File: src/rtl/fmc_i2c_init_sequencer.sv
// fmc_i2c_init_sequencer: table-driven I2C register-write sequencer for FMC424 bring-up.
// On start it walks NUM_ENTRIES {addr, reg, data} table entries. Each entry is sent as
// three byte commands to the I2C byte engine: START+addr, reg, data+STOP.
// Build option FMC_I2C_RETRY_EN: when defined, a NACKed entry is retried up to MAX_RETRY
// times, with BACKOFF_CYC idle cycles before each retry. When undefined, the first NACK
// aborts the run.
module fmc_i2c_init_sequencer #(
    parameter int unsigned NUM_ENTRIES = 4,
    parameter int unsigned IDX_W       = 4,
    parameter int unsigned MAX_RETRY   = 3,
    parameter int unsigned BACKOFF_CYC = 1000
) (
    input  logic             clk,
    input  logic             reset,
    input  logic             start,
    output logic             busy,
    output logic             done,
    output logic             error,
    output logic [IDX_W-1:0] err_idx,
    output logic [IDX_W-1:0] tbl_idx,
    input  logic [22:0]      tbl_entry,
    output logic             cmd_valid,
    input  logic             cmd_ready,
    output logic             cmd_start,
    output logic             cmd_stop,
    output logic [7:0]       cmd_data,
    input  logic             rsp_valid,
    input  logic             rsp_nack
);

    localparam int unsigned ENTRY_W = 23;
    localparam logic [IDX_W-1:0] LAST_IDX = IDX_W'(NUM_ENTRIES - 1);

    // Reject configurations that cannot work
    if (NUM_ENTRIES < 1 || NUM_ENTRIES > (1 << IDX_W) || BACKOFF_CYC < 1 || MAX_RETRY > 1024) begin : g_bad_cfg
        $error("fmc_i2c_init_sequencer: illegal parameter set");
    end

    typedef enum logic [3:0] {
        IDLE,
        LOAD,
        SEND_ADDR,
        WAIT_ADDR,
        SEND_REG,
        WAIT_REG,
        SEND_DATA,
        WAIT_DATA,
`ifdef FMC_I2C_RETRY_EN
        BACKOFF,
`endif
        FINISH
    } state_t;

    state_t               state;
    logic [ENTRY_W-1:0]   entry_reg;

`ifdef FMC_I2C_RETRY_EN
    localparam int unsigned RETRY_W = ($clog2(MAX_RETRY + 1) > 0) ? $clog2(MAX_RETRY + 1) : 1;
    localparam int unsigned BO_W    = ($clog2(BACKOFF_CYC + 1) > 0) ? $clog2(BACKOFF_CYC + 1) : 1;

    logic [RETRY_W-1:0]   retry_cnt;
    logic [BO_W-1:0]      backoff_cnt;
`endif

    // Sequencer FSM; every command field is set on the edge that enters its SEND state
    always_ff @(posedge clk) begin
        if (reset) begin
            state     <= IDLE;
            busy      <= 1'b0;
            done      <= 1'b0;
            error     <= 1'b0;
            err_idx   <= '0;
            tbl_idx   <= '0;
            cmd_valid <= 1'b0;
            cmd_start <= 1'b0;
            cmd_stop  <= 1'b0;
            cmd_data  <= '0;
            entry_reg <= '0;
`ifdef FMC_I2C_RETRY_EN
            retry_cnt   <= '0;
            backoff_cnt <= '0;
`endif
        end else begin
            done <= 1'b0;
            case (state)
                IDLE: begin
                    if (start) begin
                        busy    <= 1'b1;
                        error   <= 1'b0;
                        err_idx <= '0;
                        tbl_idx <= '0;
                        state   <= LOAD;
                    end
                end

                LOAD: begin
                    entry_reg <= tbl_entry;
`ifdef FMC_I2C_RETRY_EN
                    retry_cnt <= '0;
`endif
                    cmd_valid <= 1'b1;
                    cmd_start <= 1'b1;
                    cmd_stop  <= 1'b0;
                    cmd_data  <= {tbl_entry[22:16], 1'b0};
                    state     <= SEND_ADDR;
                end

                SEND_ADDR, SEND_REG, SEND_DATA: begin
                    if (cmd_ready) begin
                        cmd_valid <= 1'b0;
                        cmd_start <= 1'b0;
                        cmd_stop  <= 1'b0;
                        cmd_data  <= '0;
                        if (state == SEND_ADDR) begin
                            state <= WAIT_ADDR;
                        end else if (state == SEND_REG) begin
                            state <= WAIT_REG;
                        end else begin
                            state <= WAIT_DATA;
                        end
                    end
                end

                WAIT_ADDR, WAIT_REG, WAIT_DATA: begin
                    if (rsp_valid) begin
                        if (rsp_nack) begin
`ifdef FMC_I2C_RETRY_EN
                            if (retry_cnt < RETRY_W'(MAX_RETRY)) begin
                                backoff_cnt <= '0;
                                state       <= BACKOFF;
                            end else
`endif
                            begin
                                error   <= 1'b1;
                                err_idx <= tbl_idx;
                                done    <= 1'b1;
                                state   <= FINISH;
                            end
                        end else if (state == WAIT_ADDR) begin
                            cmd_valid <= 1'b1;
                            cmd_data  <= entry_reg[15:8];
                            state     <= SEND_REG;
                        end else if (state == WAIT_REG) begin
                            cmd_valid <= 1'b1;
                            cmd_stop  <= 1'b1;
                            cmd_data  <= entry_reg[7:0];
                            state     <= SEND_DATA;
                        end else if (tbl_idx == LAST_IDX) begin
                            done  <= 1'b1;
                            state <= FINISH;
                        end else begin
                            tbl_idx <= tbl_idx + IDX_W'(1);
                            state   <= LOAD;
                        end
                    end
                end

`ifdef FMC_I2C_RETRY_EN
                // Counts 0..BACKOFF_CYC, so the retry address byte appears BACKOFF_CYC+1 edges after the NACK
                BACKOFF: begin
                    if (backoff_cnt == BO_W'(BACKOFF_CYC)) begin
                        retry_cnt <= retry_cnt + RETRY_W'(1);
                        cmd_valid <= 1'b1;
                        cmd_start <= 1'b1;
                        cmd_stop  <= 1'b0;
                        cmd_data  <= {entry_reg[22:16], 1'b0};
                        state     <= SEND_ADDR;
                    end else begin
                        backoff_cnt <= backoff_cnt + BO_W'(1);
                    end
                end
`endif

                FINISH: begin
                    busy  <= 1'b0;
                    state <= IDLE;
                end

                default: begin
                    state <= IDLE;
                end
            endcase
        end
    end

endmodule

File: config.mk
export PLATFORM = asap7
export DESIGN_NAME = fmc_i2c_init_sequencer
export DESIGN_NICKNAME = d
export VERILOG_FILES = /design/src/rtl/fmc_i2c_init_sequencer.sv
export SDC_FILE = /design/constraint.sdc
export NUM_CORES = 1
export LEC_CHECK = 0
export BUFFER_PORTS_ARGS = -buffer_cell BUFx2_ASAP7_75t_R
export CORE_UTILIZATION = 59
export CORNER = WC
export CTS_CLUSTER_SIZE = 10
export DETAILED_ROUTE_END_ITERATION = 10
export HOLD_SLACK_MARGIN = 2.0
export PLACE_DENSITY = 0.82
export SLEW_MARGIN = 20
export SYNTH_ARGS = -nofsm -noshare
export SYNTH_HDL_FRONTEND = slang
export SYNTH_SLANG_ARGS = --single-unit
File: constraint.sdc
# times in ps, capacitances in fF
create_clock -name clk -period 1190 [get_ports clk]
set_input_delay 59.5 -clock clk [delete_from_list [all_inputs] [get_ports clk]]
set_output_delay 59.5 -clock clk [all_outputs]
set_load 10 [all_outputs]
==> results_dict.tcl, run 1 <==
set metrics [dict create \
    outcome "finished clean" \
    route.detailed.drc 0 \
    max-clock-path-buffers 2 \
    finalHoldViolCount 0 \
    place.gp.congestion 0.5192 \
    max_stage_delay_ps 147 \
    register_area_sq_um 12.25 \
    route.m4.wl_um 56 \
    p_leak_nw 423.3 \
    syn_to_final_growth_pct 7.794 \
    via_count 2330 \
    syn_inst 261 \
    clk_latency_ps 81 \
    die_h_um 9.534 \
    grt_pass1_vias 2131 \
    synth_ff_type "DFFHQNx1" \
    grt_start_max_net_pins 34 \
    fin_setup_tns_ps 0 \
    io_pins 51 \
    postRouteAntennaNets 0 \
    crit_chain "INVx1 -> AND3x4 -> AO221x1 -> AO221x2 -> AND3x1" \
    path_buf_inv 1 \
    hold_path.class "input pin to register" \
    syn-cell-area_sq_um 33.49 \
    via_per_inst 6.833 \
    fin_crit_sh_pct 49.06 \
    cp.arrival_ps 644 \
    drt-initial-drc-count 34 \
    worstMarginPinSlew_ps 227.9 \
    grt_pass1_wl_um 948 \
    layout_min_cycle_time_ps 583.8 \
    core_area_sq_um 54.72 \
    cts.sinks 42 \
    fmax_mhz 1713 \
    clkTransAtPathRegs_ps 59 \
    crit_type "register to register" \
    wirelength_um 573 \
    fp.dieW_um 9.534 \
    cp-start-kind "register" \
    async_flop_share_pct 0 \
    critPathSlowestCell "DFFHQNx1" \
    ir_worst_vdd_v 0.0009180 \
    grt_usage_pct 8.148 \
    tritoncts "done" \
    nets 315 \
    end_kind "register" \
    cp_max_fo 18 \
    max-slew-margin-rel_pct 28.79 \
    dieArea_sq_um 90.90 \
    drive_gt1_share_pct 39.37 \
    largest_register_ffs 16 \
    synth_area_leader_cell "DFFHQNx1" \
    htreeDepth 2 \
    synth_cell_types 40 \
    rsz0062_at_grt "no" \
    syn_nets 290 \
    wirelength_m2_um 225 \
    synth-seq-cells 42 \
    cap_viol_max_count 0 \
    fill_cells 317 \
    utilization_pct 65.97 \
    yosysWarningCount 1 \
    firstDrtPassIters 4 \
    synth_top_area_share_pct 36.57 \
    final_max_slew_viol_count 0 \
    io_buffers 50 \
    setup_viol 0 \
    antenna_cells 0 \
    ys_seq_area_share_pct 36.57 \
    finalClockSkew_ps 8.871 \
    synth_area_leaders "DFFHQNx1 (37%), NAND2x1 (7.8%), OA211x2 (7.0%)" \
    multi_input_area_sq_um 16.34 \
    cp_data_required_time_ps 1251 \
    grt-ovfl-total 0 \
    critPathTopFamily "compound AO/OA/AOI/OAI gates" \
    cts_root_buf "BUFx2" \
    std_cell_rows 27 \
    place_hpwl_um 432.5 \
    start_util_pct 61.20 \
    power_density_nw_per_um2 3716 \
    cts-buffers-inserted 5 \
    syn_avg_cell_area_sq_um 0.1283 \
    wl_per_cell_um 1.680 \
    wl_m3_um 261 \
]
## placed cells by master (no fill, tap or decap), types with 4 or more instances in the layout
cell	n
OAI22x1	4
AND2x2	10
DFFHQNx1	42
BUFx2	60
OA21x2	5
AO221x2	6
AND4x1	10
AND3x1	12
OR3x1	4
NAND2x1	30
INVx1	34
OA211x2	20
AOI21x1	13
NOR2x1	4
AO221x1	4
## synth_stat cells (2+ instances only)
| library cell | instances |
|---|---|
| AND2x2 | 10 |
| AND3x1 | 12 |
| AND3x2 | 2 |
| AND4x1 | 10 |
| AO21x1 | 3 |
| AO221x1 | 4 |
| AO221x2 | 6 |
| AO32x1 | 2 |
| AOI21x1 | 13 |
| BUFx12f | 2 |
| BUFx2 | 23 |
| BUFx3 | 3 |
| BUFx6f | 5 |
| DFFHQNx1 | 42 |
| INVx1 | 34 |
| NAND2x1 | 30 |
| NOR2x1 | 4 |
| OA211x2 | 20 |
| OA21x2 | 5 |
| OAI21x1 | 3 |
| OAI22x1 | 4 |
| OR3x1 | 4 |
| OR4x1 | 3 |
## path summary, 6_finish.rpt
path,startpoint,end,slack [ps],cells after the start
max,state[0]$_SDFFE_PP0P_,cmd_data[3]$_SDFFE_PP0P_,606,5
min reg2reg,cmd_valid$_SDFFE_PP0P_,cmd_valid$_SDFFE_PP0P_,80,1
max reg2reg,state[0]$_SDFFE_PP0P_,cmd_data[3]$_SDFFE_PP0P_,606,5
min,tbl_entry[10],entry_reg[10]$_SDFFE_PP0P_,17,2
## cell families after synthesis
logic type             after synthesis  synth area share [%]
AO/OA/AOI/OAI                       65                 24.38
XOR/XNOR                             1                0.5224
AND/OR/NAND/NOR                     84                 23.90
buffers and inverters               69                 14.63
flip-flops                          42                 36.57
## cell type report
type	count	area share [%]
clock buffer	7	1.414
clock inverter	1	0.2019
inverter	34	4.120
multi-input combinational	150	45.27
sequential	42	33.93
tap	54	4.362
timing repair buffer	53	10.70
## power breakdown
group	leakage [nW]	switching [mW]	internal, mW
sequential	114	0.00748	0.0475
clock	7.66	0.0103	0.00493
combinational	302	0.0373	0.0262
## per-stage QoR
| stage | area (sq um) | hold slack [ps] | worst slack [ps] | power, mW | cells |
|---|---|---|---|---|---|
| after floorplan | 33.49 | 76.20 | 757.1 | 0.1204 | 261 |
| after global placement | 35.44 | 79.09 | 627.2 | 0.1197 | 332 |
| after detailed placement | 35.44 | 79.60 | 618.9 | 0.1201 | 332 |
| after CTS | 36.10 | 16.45 | 609.8 | 0.1343 | 341 |
| after global routing | 36.10 | 10.92 | 586.9 | 0.1388 | 341 |
| final | 36.10 | 17.24 | 606.2 | 0.1341 | 341 |
## metal layers
metal	track usage [%]	vias to the layer above	part of all wire [%]
M1	-	937	-
M2	18.84	1234	39
M3	14.61	130	46
M4	3.169	29	9.8
M5	3.407	0	5.1
M6	0	0	0
M7	0	-	0
## what timing repair did
| action | in CTS | in global routing |
|---|---|---|
| resized for setup | 0 | 0 |
| hold buffers | 1 | 0 |
| endpoints found under the hold margin | 2 | 0 |
| setup endpoints to repair | 0 | 0 |
| setup buffers | 0 | 0 |
Power figures use the tool's default switching activity.
==> run 2, diff against run 1 <==
- CORE_UTILIZATION: 59 -> 56
- PLACE_DENSITY: 0.82 -> 0.79
- clock period: 1190 -> 545 ps (I/O delays scaled with it)
==> results_dict.tcl, run 2 (synthesized netlist as in run 1, its figures left out) <==
set metrics [dict create \
    outcome "finished clean" \
    clk_latency_ps 83 \
    crit_chain "NAND2x2 -> AND3x4 -> AO221x1 -> AO221x2 -> AND3x1" \
    cp-start-kind "register" \
    grt_pass1_vias 2338 \
    drive_gt1_share_pct 46.46 \
    fill_cells 311 \
    via_count 2428 \
    worstMarginPinSlew_ps 161.4 \
    htreeDepth 2 \
    hold_path.class "input pin to register" \
    rsz0062_at_grt "no" \
    cts-buffers-inserted 5 \
    grt_start_max_net_pins 32 \
    setup_viol 0 \
    largest_register_ffs 16 \
    end_kind "register" \
    cts_root_buf "BUFx2" \
    place.gp.congestion 0.5468 \
    layout_commonest_cell "BUFx2" \
    firstDrtPassIters 6 \
    route.detailed.drc 0 \
    final_cell_mix "BUFx2 (94), DFFHQNx1 (42), INVx1 (34)" \
    wirelength_um 611 \
    m3_usage_pct 15.11 \
    max-slew-margin-rel_pct 49.57 \
    grt_usage_pct 8.125 \
    grtUsagem4_pct 2.362 \
    grt_util_m2_pct 18.31 \
    drt-initial-drc-count 58 \
    layout_min_cycle_time_ps 518.8 \
    cap_viol_max_count 0 \
    critPathSlowestCell "DFFHQNx1" \
    final_max_slew_viol_count 0 \
    max_stage_delay_ps 144 \
    io_pins 51 \
    wl_per_cell_um 1.604 \
    top_usage_layer "M2" \
    core_area_sq_um 57.97 \
    nets 353 \
    antenna_cells 0 \
    finalClockSkew_ps 8.666 \
    fin_setup_tns_ps 0 \
    start_util_pct 57.77 \
    crit_type "register to register" \
    die_h_um 9.733 \
    cts_setup_buffers 0 \
    ir_worst_vdd_v 0.001898 \
    dieArea_sq_um 94.73 \
    grt-ovfl-total 0 \
    tritoncts "done" \
    io_buffers 50 \
    dp_slack_ps 38.22 \
    place_hpwl_um 446.2 \
    p_leak_nw 470.0 \
    cp_data_required_time_ps 609 \
    clkTransAtPathRegs_ps 67 \
    fmax_mhz 1928 \
    fin_crit_sh_pct 95.19 \
    grt_pass1_wl_um 1024 \
    worst_slack_ps 26.19 \
    power_density_nw_per_um2 7767 \
    cp.arrival_ps 583 \
    cts.sinks 42 \
    finalHoldViolCount 0 \
    max-clock-path-buffers 2 \
    via_per_inst 6.373 \
    postRouteAntennaNets 0 \
    syn_to_final_growth_pct 17.20 \
    cp_max_fo 18 \
    fp.dieW_um 9.733 \
    std_cell_rows 28 \
]
## run 2: cell count changes in the layout (fill, tap and decap cells not counted)
cell,before,now
INVx6,0,1
BUFx10,0,1
BUFx6f,0,2
BUFx2,60,94
## run 2: timing repair
| item | in CTS | in global routing |
|---|---|---|
| endpoints found under the setup margin | 0 | 0 |
| hold endpoints to repair | 24 | 9 |
| gates resized for setup | 0 | 0 |
| hold buffers | 24 | 9 |
## run 2: cell type report
cell class              instances  area, sq um  share of cell area, %
inverters                      34        1.487                  3.789
repair buffers                 91        6.780                  17.27
flip-flops and latches         42        12.25                  31.20
clock buffers                   6       0.5686                  1.449
well taps                      56        1.633                  4.160
multi-input cells             150        16.34                  41.64
clock inverters                 2       0.1895                 0.4829
## run 2: per-stage QoR
step | total power, mW | cell area, sq um | hold WS, ps | util (%) | cells
finish | 0.3048 | 39.25 | 6.972 | 67.71 | 381
global route | 0.3154 | 39.25 | 2.040 | 67.71 | 381
CTS | 0.3046 | 38.59 | 2.924 | 66.57 | 372
detailed placement | 0.2645 | 36.09 | 68.25 | 62.25 | 340
global placement | 0.2629 | 36.09 | 69.00 | 62.25 | 340
floorplan | 0.2624 | 33.49 | 60.72 | - | 261
## run 2: report_power, final
part           total [mW]  switching [mW]  internal, mW
sequential          0.119          0.0152         0.104
combinational       0.145          0.0844        0.0606
clock              0.0404          0.0251        0.0153
## run 2: layer usage
| layer | wire length (um) | up-vias |
|---|---|---|
| M7 | 0 | - |
| M6 | 0 | 0 |
| M5 | 34 | 0 |
| M4 | 48 | 32 |
| M3 | 281 | 130 |
| M2 | 247 | 1253 |
| M1 | - | 1013 |
## run 2: path summary, 6_finish.rpt
check | slack (ps) | to | start | depth (start not counted)
worst max-delay path | 26 | cmd_data[1]$_SDFFE_PP0P_ | state[1]$_SDFFE_PP0P_ | 5
worst max register to register | 26 | cmd_data[1]$_SDFFE_PP0P_ | state[1]$_SDFFE_PP0P_ | 5
worst min-delay path | 7 | entry_reg[0]$_SDFFE_PP0P_ | tbl_entry[0] | 3
worst min register to register | 77 | cmd_valid$_SDFFE_PP0P_ | cmd_valid$_SDFFE_PP0P_ | 1
## run 2: critical path, delay by kind of cell, from the launching register on
| kind | cells | cell delay, ps |
|---|---|---|
| compound gates | 2 | 180 |
| simple gates | 3 | 172 |
| flops | 1 | 144 |
==> run 3, diff against run 2 <==
- CORE_ASPECT_RATIO: default -> 0.75
==> results_dict.tcl, run 3 (synthesized netlist as in run 1, its figures left out) <==
set metrics [dict create \
    outcome "finished clean" \
    htreeDepth 2 \
    fin_setup_tns_ps 0 \
    wirelength_um 603 \
    via_per_inst 6.786 \
    wl_per_cell_um 1.657 \
    worstMarginPinSlew_ps 193.9 \
    dieArea_sq_um 95.05 \
    antenna_cells 0 \
    cts-buffers-inserted 5 \
    p_total_mw 0.2973 \
    cp-start-kind "register" \
    placed_cells 334 \
    grt_start_max_net_pins 21 \
    tritoncts "done" \
    core_area_sq_um 57.39 \
    rsz0062_at_grt "no" \
    place_hpwl_um 450.8 \
    max-slew-margin-rel_pct 39.42 \
    cap_viol_max_count 0 \
    largest_register_ffs 16 \
    fmax_mhz 2010 \
    max-clock-path-buffers 2 \
    ir_worst_vdd_v 0.002953 \
    io_pins 51 \
    final_max_slew_viol_count 0 \
    place.gp.congestion 0.5660 \
    cts.sinks 42 \
    setup_viol 0 \
    finalClockSkew_ps 9.618 \
    route.detailed.drc 0 \
    syn_to_final_growth_pct 13.80 \
    postRouteAntennaNets 0 \
    p_leak_nw 456.7 \
    grt_usage_pct 8.030 \
    layout_min_cycle_time_ps 497.5 \
    finalHoldViolCount 0 \
    cp.arrival_ps 555 \
    firstDrtPassIters 4 \
    hold_path.class "input pin to register" \
    cp_max_fo 13 \
    std_cell_rows 24 \
    worst_slack_ps 47.46 \
    power_density_nw_per_um2 7801 \
    cts_root_buf "BUFx2" \
    drt-initial-drc-count 83 \
    crit_type "register to register" \
    final_cell_mix "BUFx2 (86), DFFHQNx1 (42), INVx1 (34)" \
    via_count 2470 \
    dp_slack_ps 57.52 \
    grt_pass1_vias 2259 \
    final_cells 364 \
    fill_cells 325 \
    fin_crit_sh_pct 91.29 \
    clkTransAtPathRegs_ps 57 \
    start_util_pct 58.36 \
    timing.hold.ws_ps 9.698 \
    die_h_um 8.697 \
    io_buffers 50 \
    end_kind "register" \
    fp.dieW_um 10.93 \
    grt_pass1_wl_um 1012 \
    nets 344 \
    clk_latency_ps 80 \
    layout_commonest_cell "BUFx2" \
    drive_gt1_share_pct 44.94 \
    grt-ovfl-total 0 \
    cp_data_required_time_ps 603 \
]
## run 3: repair_timing
item / CTS / global route
hold endpoints to repair: 19 / 3
hold buffers: 19 / 3
setup buffers: 0 / 0
gates resized for setup: 0 / 0
## run 3: path summary, 6_finish.rpt
path | startpoint | endpoint | cells after the start | slack (ps)
worst max-delay path | state[1]$_SDFFE_PP0P_ | cmd_data[3]$_SDFFE_PP0P_ | 6 | 47
worst min-delay path | tbl_entry[20] | cmd_data[5]$_SDFFE_PP0P_ | 3 | 10
worst max register to register | state[1]$_SDFFE_PP0P_ | cmd_data[3]$_SDFFE_PP0P_ | 6 | 47
worst min register to register | cmd_valid$_SDFFE_PP0P_ | cmd_valid$_SDFFE_PP0P_ | 1 | 79
## run 3: layout make-up
cell class / count / area [sq um] / share of cell area (%)
Clock inverter: 1 / 0.07290 / 0.1913
Sequential cell: 42 / 12.25 / 32.13
Multi-Input combinational cell: 150 / 16.34 / 42.88
Timing Repair Buffer: 82 / 6.051 / 15.88
Tap cell: 48 / 1.400 / 3.673
Clock buffer: 7 / 0.5103 / 1.339
Inverter: 34 / 1.487 / 3.902
## run 3: layer usage
metal  wire length [um]  track usage, %  vias to the layer above  part of all wire, %
M1                    -               -                      995                    -
M2                  256           19.94                     1270                   42
M3                  253           13.81                      168                   42
M4                   63           2.928                       37                   10
M5                   29           2.657                        0                  4.8
M6                    0               0                        0                    0
M7                    0               0                        -                    0
## run 3: report_power, final
group	total [mW]	switching (mW)	leakage, nW	internal [mW]
Combinational	0.146	0.0850	335	0.0603
Sequential	0.119	0.0150	114	0.104
Clock	0.0329	0.0221	7.66	0.0108
Total	0.297	0.122	457	0.175
## run 3: worst max-delay path: stages, from the launching register on
cell and delay (ps):
DFFHQNx1 140, AND2x2 62, AO221x1 48, AO221x1 95, BUFx2 68, NAND2x1 23
AND3x1 39
## run 3: per-stage QoR
stage	cell area, sq um	util (%)
global route	38.11	66.41
global placement	35.93	62.60
CTS	37.89	66.03
floorplan	33.49	-
detailed placement	35.93	62.60
finish	38.11	66.41
